**src/rtl/otter_cu_fsm.sv**
```systemverilog
// Otter RV32I multicycle control: INIT -> FETCH -> EXEC [-> WRITEBACK] [-> INTRPT] -> FETCH.
// Two cycles per instruction, three for loads, plus one when an interrupt is taken; no backpressure.
module otter_cu_fsm (
    input  logic        clk,
    input  logic        reset,
    input  logic [31:0] ir,
    input  logic        br_eq,
    input  logic        br_lt,
    input  logic        br_ltu,
    input  logic        intr,
    input  logic        csr_mie,
    output logic        PCWrite,
    output logic [2:0]  pcSource,
    output logic        regWrite,
    output logic [1:0]  rf_wr_sel,
    output logic        memRDEN1,
    output logic        memRDEN2,
    output logic        memWE2,
    output logic        csr_WE,
    output logic        int_taken,
    output logic        mret_exec,
    output logic        rst_out
);

    typedef enum logic [2:0] {
        INIT,
        FETCH,
        EXEC,
        WRITEBACK,
        INTRPT
    } state_t;

    localparam logic [6:0] OPC_LOAD   = 7'b0000011;
    localparam logic [6:0] OPC_STORE  = 7'b0100011;
    localparam logic [6:0] OPC_OP     = 7'b0110011;
    localparam logic [6:0] OPC_OP_IMM = 7'b0010011;
    localparam logic [6:0] OPC_LUI    = 7'b0110111;
    localparam logic [6:0] OPC_AUIPC  = 7'b0010111;
    localparam logic [6:0] OPC_JAL    = 7'b1101111;
    localparam logic [6:0] OPC_JALR   = 7'b1100111;
    localparam logic [6:0] OPC_BRANCH = 7'b1100011;
    localparam logic [6:0] OPC_SYSTEM = 7'b1110011;

    state_t state, next_state;
    logic   pend;
    logic   br_taken;
    logic   irq_go;

    logic [6:0] opcode;
    logic [2:0] func3;
    logic       unused_ir;

    assign opcode    = ir[6:0];
    assign func3     = ir[14:12];
    assign unused_ir = ^{ir[19:15], ir[11:7]};

    always_ff @(posedge clk) begin
        if (reset) begin
            state <= INIT;
            pend  <= 1'b0;
        end else begin
            state <= next_state;
            // Entering the handler consumes the request; INIT ignores intr entirely.
            if (state == INTRPT)
                pend <= 1'b0;
            else if (intr && state != INIT)
                pend <= 1'b1;
        end
    end

    always_comb begin
        br_taken = 1'b0;
        case (func3)
            3'b000:  br_taken = br_eq;
            3'b001:  br_taken = !br_eq;
            3'b100:  br_taken = br_lt;
            3'b101:  br_taken = !br_lt;
            3'b110:  br_taken = br_ltu;
            3'b111:  br_taken = !br_ltu;
            default: br_taken = 1'b0;
        endcase
    end

    assign irq_go = pend && csr_mie;

    always_comb begin
        next_state = state;
        PCWrite    = 1'b0;
        pcSource   = 3'd0;
        regWrite   = 1'b0;
        rf_wr_sel  = 2'd0;
        memRDEN1   = 1'b0;
        memRDEN2   = 1'b0;
        memWE2     = 1'b0;
        csr_WE     = 1'b0;
        int_taken  = 1'b0;
        mret_exec  = 1'b0;
        rst_out    = 1'b0;

        case (state)
            INIT: begin
                rst_out    = 1'b1;
                next_state = FETCH;
            end

            FETCH: begin
                memRDEN1   = 1'b1;
                next_state = EXEC;
            end

            EXEC: begin
                next_state = irq_go ? INTRPT : FETCH;
                PCWrite    = 1'b1;
                case (opcode)
                    OPC_LOAD: begin
                        PCWrite    = 1'b0;
                        memRDEN2   = 1'b1;
                        next_state = WRITEBACK;
                    end
                    OPC_STORE: memWE2 = 1'b1;
                    OPC_OP, OPC_OP_IMM, OPC_LUI, OPC_AUIPC: begin
                        regWrite  = 1'b1;
                        rf_wr_sel = 2'd3;
                    end
                    OPC_JAL: begin
                        regWrite = 1'b1;
                        pcSource = 3'd3;
                    end
                    OPC_JALR: begin
                        regWrite = 1'b1;
                        pcSource = 3'd1;
                    end
                    OPC_BRANCH: pcSource = br_taken ? 3'd2 : 3'd0;
                    OPC_SYSTEM: begin
                        if (func3 == 3'b001) begin
                            regWrite  = 1'b1;
                            rf_wr_sel = 2'd1;
                            csr_WE    = 1'b1;
                        end else if (func3 == 3'b000 && ir[31:20] == 12'h302) begin
                            mret_exec = 1'b1;
                            pcSource  = 3'd5;
                        end
                    end
                    default: ;
                endcase
            end

            WRITEBACK: begin
                regWrite   = 1'b1;
                rf_wr_sel  = 2'd2;
                PCWrite    = 1'b1;
                next_state = irq_go ? INTRPT : FETCH;
            end

            INTRPT: begin
                int_taken  = 1'b1;
                PCWrite    = 1'b1;
                pcSource   = 3'd4;
                next_state = FETCH;
            end

            default: next_state = INIT;
        endcase
    end

endmodule

```
**config.mk**
```make
export PLATFORM = ihp-sg13g2
export DESIGN_NAME = otter_cu_fsm
export DESIGN_NICKNAME = d
export VERILOG_FILES = /design/src/rtl/otter_cu_fsm.sv
export SDC_FILE = /design/constraint.sdc
export NUM_CORES = 1
export LEC_CHECK = 0
export ABC_AREA = 1
export BUFFER_PORTS_ARGS = -buffer_cell sg13g2_buf_2
export CAP_MARGIN = 5
export CORE_AREA = 25 25 88 91
export CTS_CLUSTER_SIZE = 6
export DETAILED_ROUTE_END_ITERATION = 10
export DIE_AREA = 0 0 113 116
export HOLD_SLACK_MARGIN = 0.05
export PLACE_DENSITY = 0.49
export SYNTH_ARGS = -nofsm -noshare
export SYNTH_HDL_FRONTEND = slang
export SYNTH_SLANG_ARGS = --single-unit
```
**constraint.sdc**
```tcl
create_clock -name clk -period 1.13 [get_ports clk]
set_input_delay 0.226 -clock clk [delete_from_list [all_inputs] [get_ports clk]]
set_output_delay 0.226 -clock clk [all_outputs]
set_load 0.005 [all_outputs]
```
**ihp-sg13g2_excerpts/config.mk**
```make
# Excerpt of ihp-sg13g2/config.mk
# The design's config.mk overrides what is set with ?=.
export DONT_USE_CELLS += \
sg13g2_lgcp_1 \
sg13g2_sighold \
sg13g2_slgcp_1 \
sg13g2_dfrbp_2
export MIN_ROUTING_LAYER    ?= Metal2
export MAX_ROUTING_LAYER    ?= Metal5
```
**ihp-sg13g2_excerpts/tech.lef**
```lef
# Excerpt of ihp-sg13g2/lef/sg13g2_tech.lef
LAYER Metal1
  TYPE ROUTING ;
  DIRECTION HORIZONTAL ;
  PITCH 0.42 ;
  WIDTH 0.16 ;
END Metal1
LAYER Metal2
  TYPE ROUTING ;
  DIRECTION VERTICAL ;
  PITCH 0.48 ;
  WIDTH 0.20 ;
END Metal2
LAYER Metal3
  TYPE ROUTING ;
  DIRECTION HORIZONTAL ;
  PITCH 0.42 ;
  WIDTH 0.20 ;
END Metal3
LAYER Metal4
  TYPE ROUTING ;
  DIRECTION VERTICAL ;
  PITCH 0.48 ;
  WIDTH 0.20 ;
END Metal4
LAYER Metal5
  TYPE ROUTING ;
  DIRECTION HORIZONTAL ;
  PITCH 0.42 ;
  WIDTH 0.20 ;
END Metal5
# Excerpt of ihp-sg13g2/lef/sg13g2_stdcell.lef
SITE CoreSite
  CLASS CORE ;
  SIZE 0.48 BY 3.78 ;
END CoreSite
```
**ihp-sg13g2_excerpts/setRC.tcl**
```tcl
# Excerpt of ihp-sg13g2/setRC.tcl
# kohm/um and pF/um, for estimates until the routed wires are extracted.
set_layer_rc -layer Metal2 -resistance 2.53519E-03 -capacitance 1.69121E-04
set_layer_rc -layer Metal3 -resistance 1.54329E-03 -capacitance 1.82832E-04
set_layer_rc -layer Metal4 -resistance 6.31424E-04 -capacitance 1.66454E-04
set_layer_rc -layer Metal5 -resistance 6.84051E-04 -capacitance 8.57431E-05
set_wire_rc -signal -resistance 2.07259E-03 -capacitance 1.73072E-04
set_wire_rc -clock -resistance 2.48603E-03 -capacitance 1.44812E-04
```
**ihp-sg13g2_excerpts/cells.lib**
```liberty
/* Parts of the Liberty data used for synthesis and timing (excerpt, values as in the source). It
   holds, for a selection of cell families, the type with the most total area after synthesis (run
   1). It also covers part of the worst setup path after synthesis (run 1). Delay tables are given
   for some arcs of that path, cut to the rows and columns near its slews and loads. Other cells,
   attributes and tables are omitted. */
/* ihp-sg13g2/lib/sg13g2_stdcell_typ_1p20V_25C.lib */
library (sg13g2_stdcell_typ_1p20V_25C) {
  delay_model : table_lookup;
  capacitive_load_unit (1,pf);
  leakage_power_unit : "1pW";
  time_unit : "1ns";
  voltage_unit : "1V";
  input_threshold_pct_fall : 50;
  input_threshold_pct_rise : 50;
  nom_temperature : 25;
  nom_voltage : 1.2;
  output_threshold_pct_fall : 50;
  output_threshold_pct_rise : 50;
  slew_lower_threshold_pct_fall : 20;
  slew_lower_threshold_pct_rise : 20;
  slew_upper_threshold_pct_fall : 80;
  slew_upper_threshold_pct_rise : 80;
  operating_conditions (sg13g2_stdcell_typ_1p20V_25C) {
    process : 1;
    temperature : 25;
    voltage : 1.2;
  }
  lu_table_template (TIMING_DELAY_7x7ds1) {
    variable_1 : input_net_transition;
    variable_2 : total_output_net_capacitance;
  }
  cell (sg13g2_a21oi_1) {
    area : 9.072;
    cell_leakage_power : 114.477;
    pin (Y) {
      direction : "output";
      function : "!((A1*A2)+B1)";
    }
    pin (A1) {
      direction : "input";
      capacitance : 0.00301392;
      rise_capacitance : 0.00298592;
      fall_capacitance : 0.00304192;
    }
    pin (A2) {
      direction : "input";
      capacitance : 0.00304949;
      rise_capacitance : 0.00309582;
      fall_capacitance : 0.00300316;
    }
    pin (B1) {
      direction : "input";
      capacitance : 0.00287829;
      rise_capacitance : 0.0029488;
      fall_capacitance : 0.00280779;
    }
  }
  cell (sg13g2_dfrbpq_1) {
    area : 48.9888;
    cell_leakage_power : 510.516;
    pin (Q) {
      direction : "output";
      function : "IQ";
    }
    pin (CLK) {
      direction : "input";
      capacitance : 0.00276968;
      rise_capacitance : 0.00296935;
      fall_capacitance : 0.00253673;
    }
    pin (D) {
      direction : "input";
      capacitance : 0.00141962;
      rise_capacitance : 0.00140953;
      fall_capacitance : 0.00142972;
    }
    pin (RESET_B) {
      direction : "input";
      capacitance : 0.00508666;
      rise_capacitance : 0.00509659;
      fall_capacitance : 0.00507838;
    }
    ff (IQ,IQN) {
      clear : "RESET_B'";
      clocked_on : "CLK";
      next_state : "D";
    }
  }
  cell (sg13g2_inv_1) {
    area : 5.4432;
    cell_leakage_power : 63.0032;
    pin (Y) {
      direction : "output";
      function : "!(A)";
      timing () {
        related_pin : "A";
        timing_sense : negative_unate;
        timing_type : combinational;
        cell_fall (TIMING_DELAY_7x7ds1) {
          index_1 ("0.0186, 0.0966");
          index_2 ("0.001, 0.0234");
          values ( \
            "0.0198838, 0.0721482", \
            "0.0396842, 0.11785" \
          );
        }
      }
    }
    pin (A) {
      direction : "input";
      capacitance : 0.00286745;
      rise_capacitance : 0.0029192;
      fall_capacitance : 0.00281571;
    }
  }
  cell (sg13g2_nand2_1) {
    area : 7.2576;
    cell_leakage_power : 81.2456;
    pin (Y) {
      direction : "output";
      function : "!(A*B)";
      timing () {
        related_pin : "A";
        timing_sense : negative_unate;
        timing_type : combinational;
        cell_rise (TIMING_DELAY_7x7ds1) {
          index_1 ("0.0186, 0.0966");
          index_2 ("0.001, 0.0234");
          values ( \
            "0.022718, 0.0868603", \
            "0.0437056, 0.129513" \
          );
        }
      }
    }
    pin (A) {
      direction : "input";
      capacitance : 0.00288593;
      rise_capacitance : 0.00292764;
      fall_capacitance : 0.00284422;
    }
    pin (B) {
      direction : "input";
      capacitance : 0.00297812;
      rise_capacitance : 0.00309603;
      fall_capacitance : 0.0028602;
    }
  }
  cell (sg13g2_nand2_2) {
    area : 10.8864;
    pin (Y) {
      direction : "output";
      function : "!(A*B)";
      timing () {
        related_pin : "B";
        timing_sense : negative_unate;
        timing_type : combinational;
        cell_fall (TIMING_DELAY_7x7ds1) {
          index_1 ("0.0186, 0.0966, 0.174");
          index_2 ("0.001, 0.0468");
          values ( \
            "0.0335398, 0.133185", \
            "0.0573555, 0.170153", \
            "0.0707263, 0.201703" \
          );
        }
      }
    }
    pin (A) {
      direction : "input";
      capacitance : 0.00559162;
      rise_capacitance : 0.00568422;
      fall_capacitance : 0.00549903;
    }
    pin (B) {
      direction : "input";
      capacitance : 0.00571313;
      rise_capacitance : 0.00595231;
      fall_capacitance : 0.00547395;
    }
  }
  cell (sg13g2_nor2b_2) {
    area : 12.7008;
    pin (Y) {
      direction : "output";
      function : "!(A+!B_N)";
      timing () {
        related_pin : "B_N";
        timing_sense : positive_unate;
        timing_type : combinational;
        cell_rise (TIMING_DELAY_7x7ds1) {
          index_1 ("0.0966, 0.174, 0.3294");
          index_2 ("0.001, 0.0468, 0.078");
          values ( \
            "0.116584, 0.252127, 0.34221", \
            "0.14183, 0.278166, 0.368214", \
            "0.178896, 0.316831, 0.406917" \
          );
        }
      }
    }
    pin (A) {
      direction : "input";
      capacitance : 0.00567165;
      rise_capacitance : 0.00582798;
      fall_capacitance : 0.00551533;
    }
    pin (B_N) {
      direction : "input";
      capacitance : 0.00268047;
      rise_capacitance : 0.00272502;
      fall_capacitance : 0.00263592;
    }
  }
  cell (sg13g2_nor3_1) {
    area : 9.072;
    cell_leakage_power : 95.0841;
    pin (Y) {
      direction : "output";
      function : "!(A+B+C)";
    }
    pin (A) {
      direction : "input";
      capacitance : 0.00301098;
      rise_capacitance : 0.00297013;
      fall_capacitance : 0.00305182;
    }
    pin (B) {
      direction : "input";
      capacitance : 0.00302226;
      rise_capacitance : 0.00301265;
      fall_capacitance : 0.00303188;
    }
    pin (C) {
      direction : "input";
      capacitance : 0.00289876;
      rise_capacitance : 0.00297618;
      fall_capacitance : 0.00282134;
    }
  }
  cell (sg13g2_nor4_2) {
    area : 21.7728;
    pin (Y) {
      direction : "output";
      function : "!(A+B+C+D)";
      timing () {
        related_pin : "C";
        timing_sense : negative_unate;
        timing_type : combinational;
        cell_rise (TIMING_DELAY_7x7ds1) {
          index_1 ("0.0186, 0.0966, 0.174");
          index_2 ("0.001, 0.0468, 0.078");
          values ( \
            "0.0914896, 0.366506, 0.550948", \
            "0.115165, 0.392629, 0.577629", \
            "0.13108, 0.416917, 0.602156" \
          );
        }
      }
    }
    pin (A) {
      direction : "input";
      capacitance : 0.00575888;
      rise_capacitance : 0.00569235;
      fall_capacitance : 0.0058254;
    }
    pin (B) {
      direction : "input";
      capacitance : 0.00571716;
      rise_capacitance : 0.00569981;
      fall_capacitance : 0.0057345;
    }
    pin (C) {
      direction : "input";
      capacitance : 0.00567206;
      rise_capacitance : 0.00570015;
      fall_capacitance : 0.00564397;
    }
    pin (D) {
      direction : "input";
      capacitance : 0.00553397;
      rise_capacitance : 0.00571868;
      fall_capacitance : 0.00534926;
    }
  }
}
```
# [Cells and area after synthesis (run 1), for the excerpt's cell types]
[synth_cells_by_type] cell="dfrbpq_1" count=4 area_um2=196.0
[synth_cells_by_type] cell="nand2_1" count=17 area_um2=123.4
[synth_cells_by_type] cell="inv_1" count=17 area_um2=92.5
[synth_cells_by_type] cell="nor3_1" count=6 area_um2=54.4
[synth_cells_by_type] cell="nor4_2" count=2 area_um2=43.5
[synth_cells_by_type] cell="a21oi_1" count=4 area_um2=36.3
[synth_cells_by_type] cell="nand2_2" count=2 area_um2=21.8
[synth_cells_by_type] cell="nor2b_2" count=1 area_um2=12.7
[synth_cells_by_type] cell="types not in the excerpt (15)" count=29 area_um2=288.5
[synth_cells_by_type] cell="total" count=82 area_um2=869.1

# [Cell delays on the worst setup path before layout (run 1)]
# OpenSTA, ideal clock, no wires.
[synth_launch] path_kind="in2out" port_arrival_ns=0.2260
[synth_path_arcs] cell="inv_1" arc="A->Y" edge_in_out="rise->fall" input_slew_ns=0.0000 fanout=3 output_load_pF=0.0140 arc_delay_ns=0.0420 t_out_ns=0.2680
[synth_path_arcs] cell="nor4_2" arc="C->Y" edge_in_out="fall->rise" input_slew_ns=0.0446 fanout=2 output_load_pF=0.0056 arc_delay_ns=0.1274 t_out_ns=0.3954
[synth_path_arcs] cell="nor2b_2" arc="B_N->Y" edge_in_out="rise->rise" input_slew_ns=0.1116 fanout=2 output_load_pF=0.0117 arc_delay_ns=0.1531 t_out_ns=0.5484
[synth_path_arcs] cell="nand2_2" arc="B->Y" edge_in_out="rise->fall" input_slew_ns=0.0752 fanout=3 output_load_pF=0.0112 arc_delay_ns=0.0751 t_out_ns=0.6235
[synth_path_arcs] cell="nand2_1" arc="A->Y" edge_in_out="fall->rise" input_slew_ns=0.0609 fanout=1 output_load_pF=0.0050 arc_delay_ns=0.0476 t_out_ns=0.6712
[synth_path_end] t_arrival_ns=0.6712 required_ns=0.9040 setup_slack_ns=0.2328

==> flow_summary.yaml, run 1 <==
clock_tree:
  clk_latency_ns: 0.13
  cts_tree: "done"
  htreeDepth: 1
  clockBufferDepth: 2
  numCtsBuffers: 3
  cts_root_buf: "buf_2"
  clock_sinks: 4
  clkTransAtPathRegs_ns: 0.03
global_route:
  antenna_found_initial: 0
  grt_overflow: 0
  grt_pass1_vias: 718
  grt_max_degree: 6
  grt_pass1_wl_mm: 4.43
  grt_use_total_pct: 3.11
critical_path:
  cp-start-kind: "flop"
  critPathCaptureType: "output pin"
  crit_start: "state[2]"
  cp.required_ns: 0.90
  worstPathMaxFanout: 3
  timing.rr.start: "state[2]"
  worstSetupPathType: "reg -> out"
  cp.arrival_ns: 0.93
floorplanning:
  dieArea_um2: 13100
  tap_cells: 0
  core_area_um2: 4010
  ioPinCount: 53
  start_util_pct: 21.7
  std_cell_rows: 17
  die-height_um: 116
  die_w_um: 113
cells_and_area:
  nets: 181
  final_core_util_pct: 37.7
  stdcell_count: 140
  syn_to_final_growth_pct: 74.1
  antennaDiodeCount: 0
  fillers: 286
  fin_area_um2: 1510
  final_layout_size_suffix_gt1_share_pct: 47.9
drt:
  num_vias: 661
  drcViolationCount: 0
  drt_iter0_markers: 29
  antenna_left: 0
  firstDrtPassIters: 4
  wirelength_mm: 3.05
  wl_per_cell_um: 21.8
  routed_via_density: 4.72
timing:
  fmax_mhz: 862
  setup_viol: 6
  worst_slack_ns: -0.0297
  hold_viol_final: 0
  period_share_pct: 103
  setup_tns_ns: -0.132
  tightest_slew_ns: 0.190
  timing.hold.ws_ns: 0.216
  finClkSkew_ns: 0.000677
  fanout_violations: 0
  slew_viol_final: 0
  grt_setup_unrepaired: "yes"
  fin_crit_ns: 1.16
  maxSlewHeadroom_pct: 92.4
power:
  p_per_area_nw_per_um2: 283
  ir_drop_uv: 3850
  p_leak_nw: 162
  power_mw: 0.429
yosys:
  yosysWarnings: 1
  avgSynthCellArea_um2: 10.6
  synth_cell_types: 23
  ys_seq_area_share_pct: 22.5
  syn_inst: 82
  netlist_area_um2: 869
  ys_ff_latch: 4
place:
  place_ws_ns: 0.0122
  placed_cell_area_um2: 1280
  dp_hpwl_mm: 2.64
  globalplace.congestion: 0.581
  io_buffers: 42
  placedCellCount: 128
min_path:
  hp-start: "reset"
  holdCritPathClass: "in -> reg"
run_status:
  violations: "setup timing"
  status: "complete, but fails checks"
flow_run:
  cap_violations: 0
## cells in the mapped netlist
| cell type | number | area (µm²) |
|---|---|---|
| tiehi | 1 | 7.26 |
| nand2_2 | 2 | 21.8 |
| nor4_2 | 2 | 43.5 |
| nand4_1 | 2 | 21.8 |
| nor2b_1 | 1 | 9.07 |
| nand3b_1 | 1 | 12.7 |
| o21ai_1 | 2 | 18.1 |
| dfrbpq_1 | 4 | 196 |
| nor4_1 | 2 | 21.8 |
| inv_1 | 17 | 92.5 |
| a22oi_1 | 1 | 10.8 |
| inv_2 | 1 | 7.26 |
| inv_4 | 1 | 10.9 |
| nand3_1 | 5 | 45.4 |
| nor2b_2 | 1 | 12.7 |
| nor3_2 | 1 | 16.3 |
| and4_1 | 1 | 14.5 |
| a21o_1 | 1 | 12.7 |
| nor2_1 | 7 | 50.8 |
| nand2b_2 | 2 | 29.0 |
| nand2_1 | 17 | 123 |
| nor3_1 | 6 | 54.4 |
| a21oi_1 | 4 | 36.3 |
## state kept, by name, summed over array words and instances, names as in the netlist
name,cells
state,3
pend,1
## layer usage
layer | wire length (µm) | up-vias | global-route usage, %
Metal5 | 0 | - | 0
Metal4 | 0 | 0 | 0
Metal3 | 1440 | 0 | 5.52
Metal2 | 1610 | 282 | 7.03
Metal1 | - | 379 | -
## critical path, cell delays in order, from the launching register on
cell	delay [ns]
dfrbpq_2	0.19
inv_4	0.03
nand2_2	0.07
nor3_2	0.09
nand3_1	0.12
nor2b_2	0.09
nand2_2	0.09
nand2_1	0.04
buf_2	0.07
## worst paths after layout
check / end / slack (ns) / cells after the start
setup / recovery: pcSource[2] / -0.03 / 8
hold / removal: pend / 0.22 / 2
setup reg to reg: state[1] / 0.26 / 7
hold reg to reg: state[2] / 0.30 / 2
## final cells by class
type / instances / area (µm²) / share of cell area (%)
Multi-Input combinational cell: 58 / 586 / 38.7
Timing Repair Buffer: 52 / 541 / 35.7
Sequential cell: 4 / 200 / 13.2
Inverter: 19 / 131 / 8.63
Tie cell: 4 / 29.0 / 1.92
Clock buffer: 3 / 27.2 / 1.80
## cell families after synthesis
group           share of synthesized area, %
compound gates                          8.97
simple gates                            54.9
flops                                   22.5
other cells                            0.835
buf+inv                                 12.7
## cell usage in the layout, fill, tap and decap left out, drive strengths merged
cell,count
a21o,1
a21oi,4
a22oi,1
and4,1
buf,55
dfrbpq,4
inv,19
nand2,19
nand2b,2
nand3,5
nand3b,1
nand4,2
nor2,7
nor2b,2
nor3,7
nor4,4
o21ai,2
tiehi,4
## where the power goes
group          total (mW)  internal (mW)  switching [mW]
Sequential          0.212          0.205         0.00719
Clock              0.0854         0.0517          0.0336
Combinational       0.131         0.0726          0.0581
Total               0.429          0.330          0.0988
## repair_timing
item                                    4_1_cts  5_1_grt
setup buffers                                 5        5
endpoints found under the setup margin        7        9
hold buffers                                  0        0
resized for setup                             2       18
pin swaps                                     4        7
Power figures use the tool's default switching activity.
==> inputs of run 2 (changes only) <==
--- a/config.mk
+++ b/config.mk
@@ -13,7 +13,6 @@
 export DETAILED_ROUTE_END_ITERATION = 10
 export DIE_AREA = 0 0 113 116
 export HOLD_SLACK_MARGIN = 0.05
-export PLACE_DENSITY = 0.49
 export SYNTH_ARGS = -nofsm -noshare
 export SYNTH_HDL_FRONTEND = slang
 export SYNTH_SLANG_ARGS = --single-unit
==> run 2 against run 1 <==
The flow still finishes with violations (setup timing); design area grew 0.60%; hold slack lost 0.0063 ns; clock power grew 2.8%; count of clock-buffer cells in the layout is the same; final cell count grew 2.9%; critical path depth is the same; register-to-register slack lost 0.03 ns; flip-flop and latch count is the same; clock skew grew 0.0040 ns; sequential share of layout area shrank 0.079 points; core utilization grew 0.23 points; sequential power is essentially flat.
==> flow_summary.yaml, run 2 (synthesized netlist as in run 1, its figures left out) <==
clock_tree:
  numCtsBuffers: 3
  cts_root_buf: "buf_2"
  clockBufferDepth: 2
  htreeDepth: 1
  hold_buffers: 0
  clk_latency_ns: 0.14
  clock_sinks: 4
  clkTransAtPathRegs_ns: 0.03
  cts_tree: "done"
cells_and_area:
  nets: 185
  antennaDiodeCount: 0
  syn_to_final_growth_pct: 75.2
  final_layout_size_suffix_gt1_share_pct: 47.2
  top_regs: "state: 3 flops, pend: 1 flops"
  mostFrequentLayoutCells: "buf_2 (42), buf_1 (14), nand2_1 (13), inv_1 (13), nor2_1 (7)"
  final_core_util_pct: 38.0
  layout_commonest_cell: "buf_2"
  largest_register_ff_count: 3
  fillers: 273
  seqCellArea_um2: 200
  multi_input_area_um2: 586
  largest_register: "state"
drt:
  routed_via_density: 4.73
  drt_iter0_markers: 54
  wl_per_cell_um: 21.8
  drcViolationCount: 0
  wirelength_mm: 3.14
  antenna_left: 0
  firstDrtPassIters: 4
  num_vias: 681
timing:
  finClkSkew_ns: 0.00471
  period_share_pct: 103
  fanout_violations: 0
  maxSlewHeadroom_pct: 91.7
  slew_viol_final: 0
  hold_viol_final: 0
  fmax_mhz: 861
  timing.hold.ws_ns: 0.210
  setup_viol: 7
  worst_slack_ns: -0.0312
  tightest_slew_ns: 0.207
  grt_setup_unrepaired: "yes"
  fin_crit_ns: 1.16
critical_path:
  cp_num_buf_inv: 4
  cp-start-kind: "flop"
  timing.rr.start: "state[2]"
  worstSetupPathType: "reg -> out"
  cpLargestDelayFamily: "buffers and inverters"
  critPathCapture: "rf_wr_sel[1]"
  cp.depth: 8
  crit_path_cell_trace: "inv_4 > nand2_2 > buf_1 > nor3_2 > nand2_2 > o21ai_1 > buf_1 > buf_2"
  r2r_cells: 8
  worstPathMaxFanout: 3
  slowest_stage: "dfrbpq_2"
  crit_start: "state[2]"
  r2r_setup_slack_ns: 0.23
  cp.arrival_ns: 0.94
  r2r_end: "state[0]"
  max_stage_delay_ns: 0.19
  critPathCaptureType: "output pin"
  cp.required_ns: 0.90
power:
  ir_drop_uv: 8100
  p_leak_nw: 164
  p_per_area_nw_per_um2: 282
floorplanning:
  start_util_pct: 21.7
  std_cell_rows: 17
  die-height_um: 116
  tap_cells: 0
  core_area_um2: 4010
  ioPinCount: 53
  die_w_um: 113
  dieArea_um2: 13100
place:
  dp_hpwl_mm: 2.75
  io_buffers: 42
  globalplace.congestion: 0.573
global_route:
  grt_use_total_pct: 3.23
  grt_overflow: 0
  grt_pass1_wl_mm: 4.51
  antenna_found_initial: 0
  grt_max_degree: 6
  grt_pass1_vias: 679
run_status:
  violations: "setup timing"
  status: "complete, but fails checks"
flow_run:
  cap_violations: 0
min_path:
  holdCritPathClass: "in -> reg"
run 2: cell types whose count changed in the layout (fill, tap and decap cells not counted), sizes merged:
cell,delta
buf,+4
run 2: per-stage QoR:
| step | instances | power [mW] | setup WS [ns] | cell area [µm²] | TNS, ns |
|---|---|---|---|---|---|
| detailed placement | 128 | 0.319 | 0.0197 | 1280 | 0 |
| finish | 144 | 0.430 | -0.0312 | 1520 | -0.103 |
| floorplan | 85 | 0.259 | 0.233 | 891 | 0 |
| CTS | 140 | 0.413 | -0.0478 | 1400 | -0.267 |
| global route | 144 | 0.455 | -0.116 | 1520 | -0.973 |
| global placement | 128 | 0.315 | 0.0386 | 1280 | 0 |
run 2: power by group:
part	internal [mW]	switching (mW)
logic	0.0709	0.0594
clock network	0.0517	0.0360
registers	0.205	0.00656
total	0.328	0.102
run 2: how the worst min path moves through the flow:
stage / cells after the start / slack [ns] / endpoint / start
finish: 2 / 0.21 / pend / reset
detailed placement: 2 / 0.29 / state[2] / pend
CTS: 2 / 0.21 / pend / reset
global route: 2 / 0.22 / pend / reset
floorplan: 2 / 0.27 / state[2] / pend
global placement: 2 / 0.29 / state[2] / pend
run 2: worst reg2reg max path: cells and delay by family (launching register included):
family	cells	stage delay [ns]
buffers and inverters	5	0.29
DFF	1	0.19
AOI/OAI and AO/OA	1	0.09
and+or+nand+nor	2	0.21
run 2: final cells by class:
class / count / area share [%]
multi-input cells: 58 / 38.5
repair buffers: 56 / 36.0
flip-flops and latches: 4 / 13.1
inverters: 19 / 8.70
tie cells: 4 / 1.91
clock buffers: 3 / 1.79
run 2: repair_timing:
| action | in CTS | in global routing |
|---|---|---|
| setup endpoints to repair | 7 | 11 |
| gates resized for setup | 6 | 14 |
| pin swaps | 5 | 9 |
| setup buffers | 9 | 5 |
run 2: layer usage:
| layer | part of all wire, % | vias to the layer above | wire [µm] | GRT usage (%) |
|---|---|---|---|---|
| Metal1 | - | 390 | - | - |
| Metal3 | 42 | 9 | 1310 | 4.76 |
| Metal2 | 57 | 282 | 1800 | 8.51 |
| Metal4 | 0.92 | 0 | 29 | 0 |
| Metal5 | 0 | - | 0 | 0 |
==> inputs of run 3 (changes only) <==
--- a/config.mk
+++ b/config.mk
@@ -5,7 +5,7 @@
 export SDC_FILE = /design/constraint.sdc
 export NUM_CORES = 1
 export LEC_CHECK = 0
-export ABC_AREA = 1
+export ABC_AREA = 0
 export BUFFER_PORTS_ARGS = -buffer_cell sg13g2_buf_2
 export CAP_MARGIN = 5
 export CORE_AREA = 25 25 88 91
==> run 3 against run 2 <==
Final cell count down 8.3%; worst setup slack better by 0.0077 ns; clock skew down 0.0041 ns; largest cell class unchanged; the flow still finishes with violations (setup timing); flip-flop and latch count unchanged; global-route usage down 0.063 points; register-to-register slack worse by 0.07 ns; largest power group unchanged; hold slack better by 0.020 ns; clock power down 1%; design area down 8.6%; area after synthesis down 6.7%; routed wire length down 2.2%; highest routed layer unchanged.
==> flow_summary.yaml, run 3 <==
critical_path:
  worstSetupPathType: "reg -> out"
  cp.required_ns: 0.90
  timing.rr.start: "state[0]"
  max_stage_delay_ns: 0.19
  crit_path_cell_trace: "nor2b_2 > and4_2 > nand4_1 > buf_2 > nand2_2 > buf_2"
  cp-start-kind: "flop"
  slowest_stage: "and4_2"
  worstPathMaxFanout: 4
  crit_start: "state[1]"
  r2r_cells: 6
  r2r_end: "state[1]"
  r2r_setup_slack_ns: 0.16
  critPathCapture: "pcSource[0]"
  crit_top_cell: "buf_2"
  cp.arrival_ns: 0.93
  critPathCaptureType: "output pin"
cells_and_area:
  fin_area_um2: 1390
  nets: 173
  fillers: 294
  layout_commonest_cell: "buf_2"
  largest_register_ff_count: 3
  top_regs: "state: 3 flops, pend: 1 flops"
  antennaDiodeCount: 0
  final_layout_size_suffix_gt1_share_pct: 46.2
  mostFrequentLayoutCells: "buf_2 (48), buf_1 (12), inv_1 (7)"
  largest_register: "state"
  syn_to_final_growth_pct: 71.6
  final_core_util_pct: 34.7
global_route:
  grt_overflow: 0
  antenna_found_initial: 0
  grt_pass1_vias: 627
  grt_use_total_pct: 3.16
  grt_pass1_wl_mm: 4.31
  grt_max_degree: 7
power:
  p_switching_mw: 0.0964
  pwr-share-comb_pct: 29.4
  power_mw: 0.420
  ir_drop_uv: 4990
  p_leak_nw: 166
  p_sw_share_pct: 23.0
  p_int_mw: 0.323
  power_frac_clock_pct: 20.7
  p_per_area_nw_per_um2: 301
  p_seq_share_pct: 49.9
drt:
  drcViolationCount: 0
  wl_per_cell_um: 23.2
  drt_iter0_markers: 37
  routed_via_density: 4.77
  num_vias: 629
  firstDrtPassIters: 4
  antenna_left: 0
  wirelength_mm: 3.07
yosys:
  netlist_area_um2: 811
  ys.flop_type: "dfrbpq_1"
  synth.most_common_cell: "nand2_1"
  yosysWarnings: 1
  yosys.area.top_type: "dfrbpq_1"
  synth_cell_types: 25
  ys_seq_area_share_pct: 24.2
  synth_commonest_cells: "nand2_1 (9), inv_1 (8), nor3_1 (8)"
  ys_ff_latch: 4
  syn_inst: 69
  avgSynthCellArea_um2: 11.8
  synthTopCellsByArea: "dfrbpq_1 (24%), nor3_1 (8.9%), nand2_1 (8.1%), nand2b_1 (5.6%), inv_1 (5.4%)"
  synth_top_area_share_pct: 24.2
floorplanning:
  std_cell_rows: 17
  ioPinCount: 53
  die-height_um: 116
  tap_cells: 0
  die_w_um: 113
  dieArea_um2: 13100
  start_util_pct: 20.2
  core_area_um2: 4010
timing:
  fin_crit_ns: 1.15
  tightest_slew_ns: 0.144
  hold_viol_final: 0
  setup_viol: 5
  fmax_mhz: 867
  setup_tns_ns: -0.0703
  finClkSkew_ns: 0.000581
  maxSlewHeadroom_pct: 94.3
  grt_setup_unrepaired: "yes"
  period_share_pct: 102
  slew_viol_final: 0
  worst_slack_ns: -0.0235
  fanout_violations: 0
clock_tree:
  cts_tree: "done"
  htreeDepth: 1
  clockBufferDepth: 2
  cts_root_buf: "buf_2"
  clk_latency_ns: 0.14
  clock_sinks: 4
  hold_buffers: 0
  numCtsBuffers: 3
  clkTransAtPathRegs_ns: 0.03
place:
  dp_hpwl_mm: 2.72
  io_buffers: 42
  globalplace.congestion: 0.532
  placed_cell_area_um2: 1290
min_path:
  holdCritPathClass: "in -> reg"
run_status:
  status: "complete, but fails checks"
  violations: "setup timing"
flow_run:
  cap_violations: 0
-- run 3: cell types whose count changed after synthesis, sizes merged, moves of 3 or more --
cell    previous run  this run
inv               19         8
nand2             19         9
nand2b             2         5
nor2               7         4
or2                0         3
xor2               0         3
-- run 3: through the flow --
step	worst slack, ns	std cells	hold WS (ns)
after floorplan	0.115	72	0.263
after global placement	-0.0338	124	0.282
after detailed placement	-0.0445	124	0.284
after CTS	-0.0317	129	0.225
after global routing	-0.104	132	0.218
final	-0.0235	132	0.230
-- run 3: cell families (layout without fill, tap and decap cells) --
kind of cell / Yosys count / after routing / synth area share, %
compound gates: 9 / 9 / 11.4
xor+xnor: 3 / 3 / 5.37
buf+inv: 8 / 68 / 5.37
flops: 4 / 4 / 24.2
other cells: 1 / 4 / 0.895
simple gates: 44 / 44 / 52.8
-- run 3: how the worst min path moves through the flow --
stage           from       end  slack [ns]  cells after the start
2_1_floorplan   pend  state[2]        0.26                      2
3_3_place_gp    pend  state[2]        0.28                      2
3_5_place_dp    pend  state[2]        0.28                      2
4_1_cts        reset      pend        0.23                      2
5_1_grt        reset      pend        0.22                      2
6_report       reset      pend        0.23                      2
-- run 3: routing by layer --
layer,vias to the layer above,wire length (µm),global-route usage (%)
Metal5,-,0,0
Metal4,0,8,0
Metal2,263,1820,8.12
Metal1,362,-,-
Metal3,4,1230,4.84
-- run 3: area by class of cell --
type	count	area (µm²)	area share, %
clock buffers	3	27.2	1.96
tie cells	4	29.0	2.09
flip-flops and latches	4	198	14.2
repair buffers	57	495	35.6
inverters	8	45.4	3.26
multi-input cells	56	597	42.9
-- run 3: what timing repair did --
item	CTS	global route
setup buffers	2	3
resized for setup	6	5
endpoints found under the setup margin	9	11
pin swaps	3	6
hold endpoints to repair	0	0
-- run 3: power groups by stage --
stage | clock (mW) | sequential, mW | combinational (mW)
after floorplan | 0 | 0.211 | 0.0459
after global placement | 0 | 0.211 | 0.108
after detailed placement | 0 | 0.211 | 0.112
after CTS | 0.0897 | 0.210 | 0.118
after global routing | 0.103 | 0.210 | 0.136
final | 0.0869 | 0.210 | 0.123
-- run 3: critical path, delay by kind of cell, from the launching register on --
kind	cells	cell delay (ns)
AND/OR/NAND/NOR	4	0.42
flip-flops	1	0.18
buffers and inverters	2	0.19
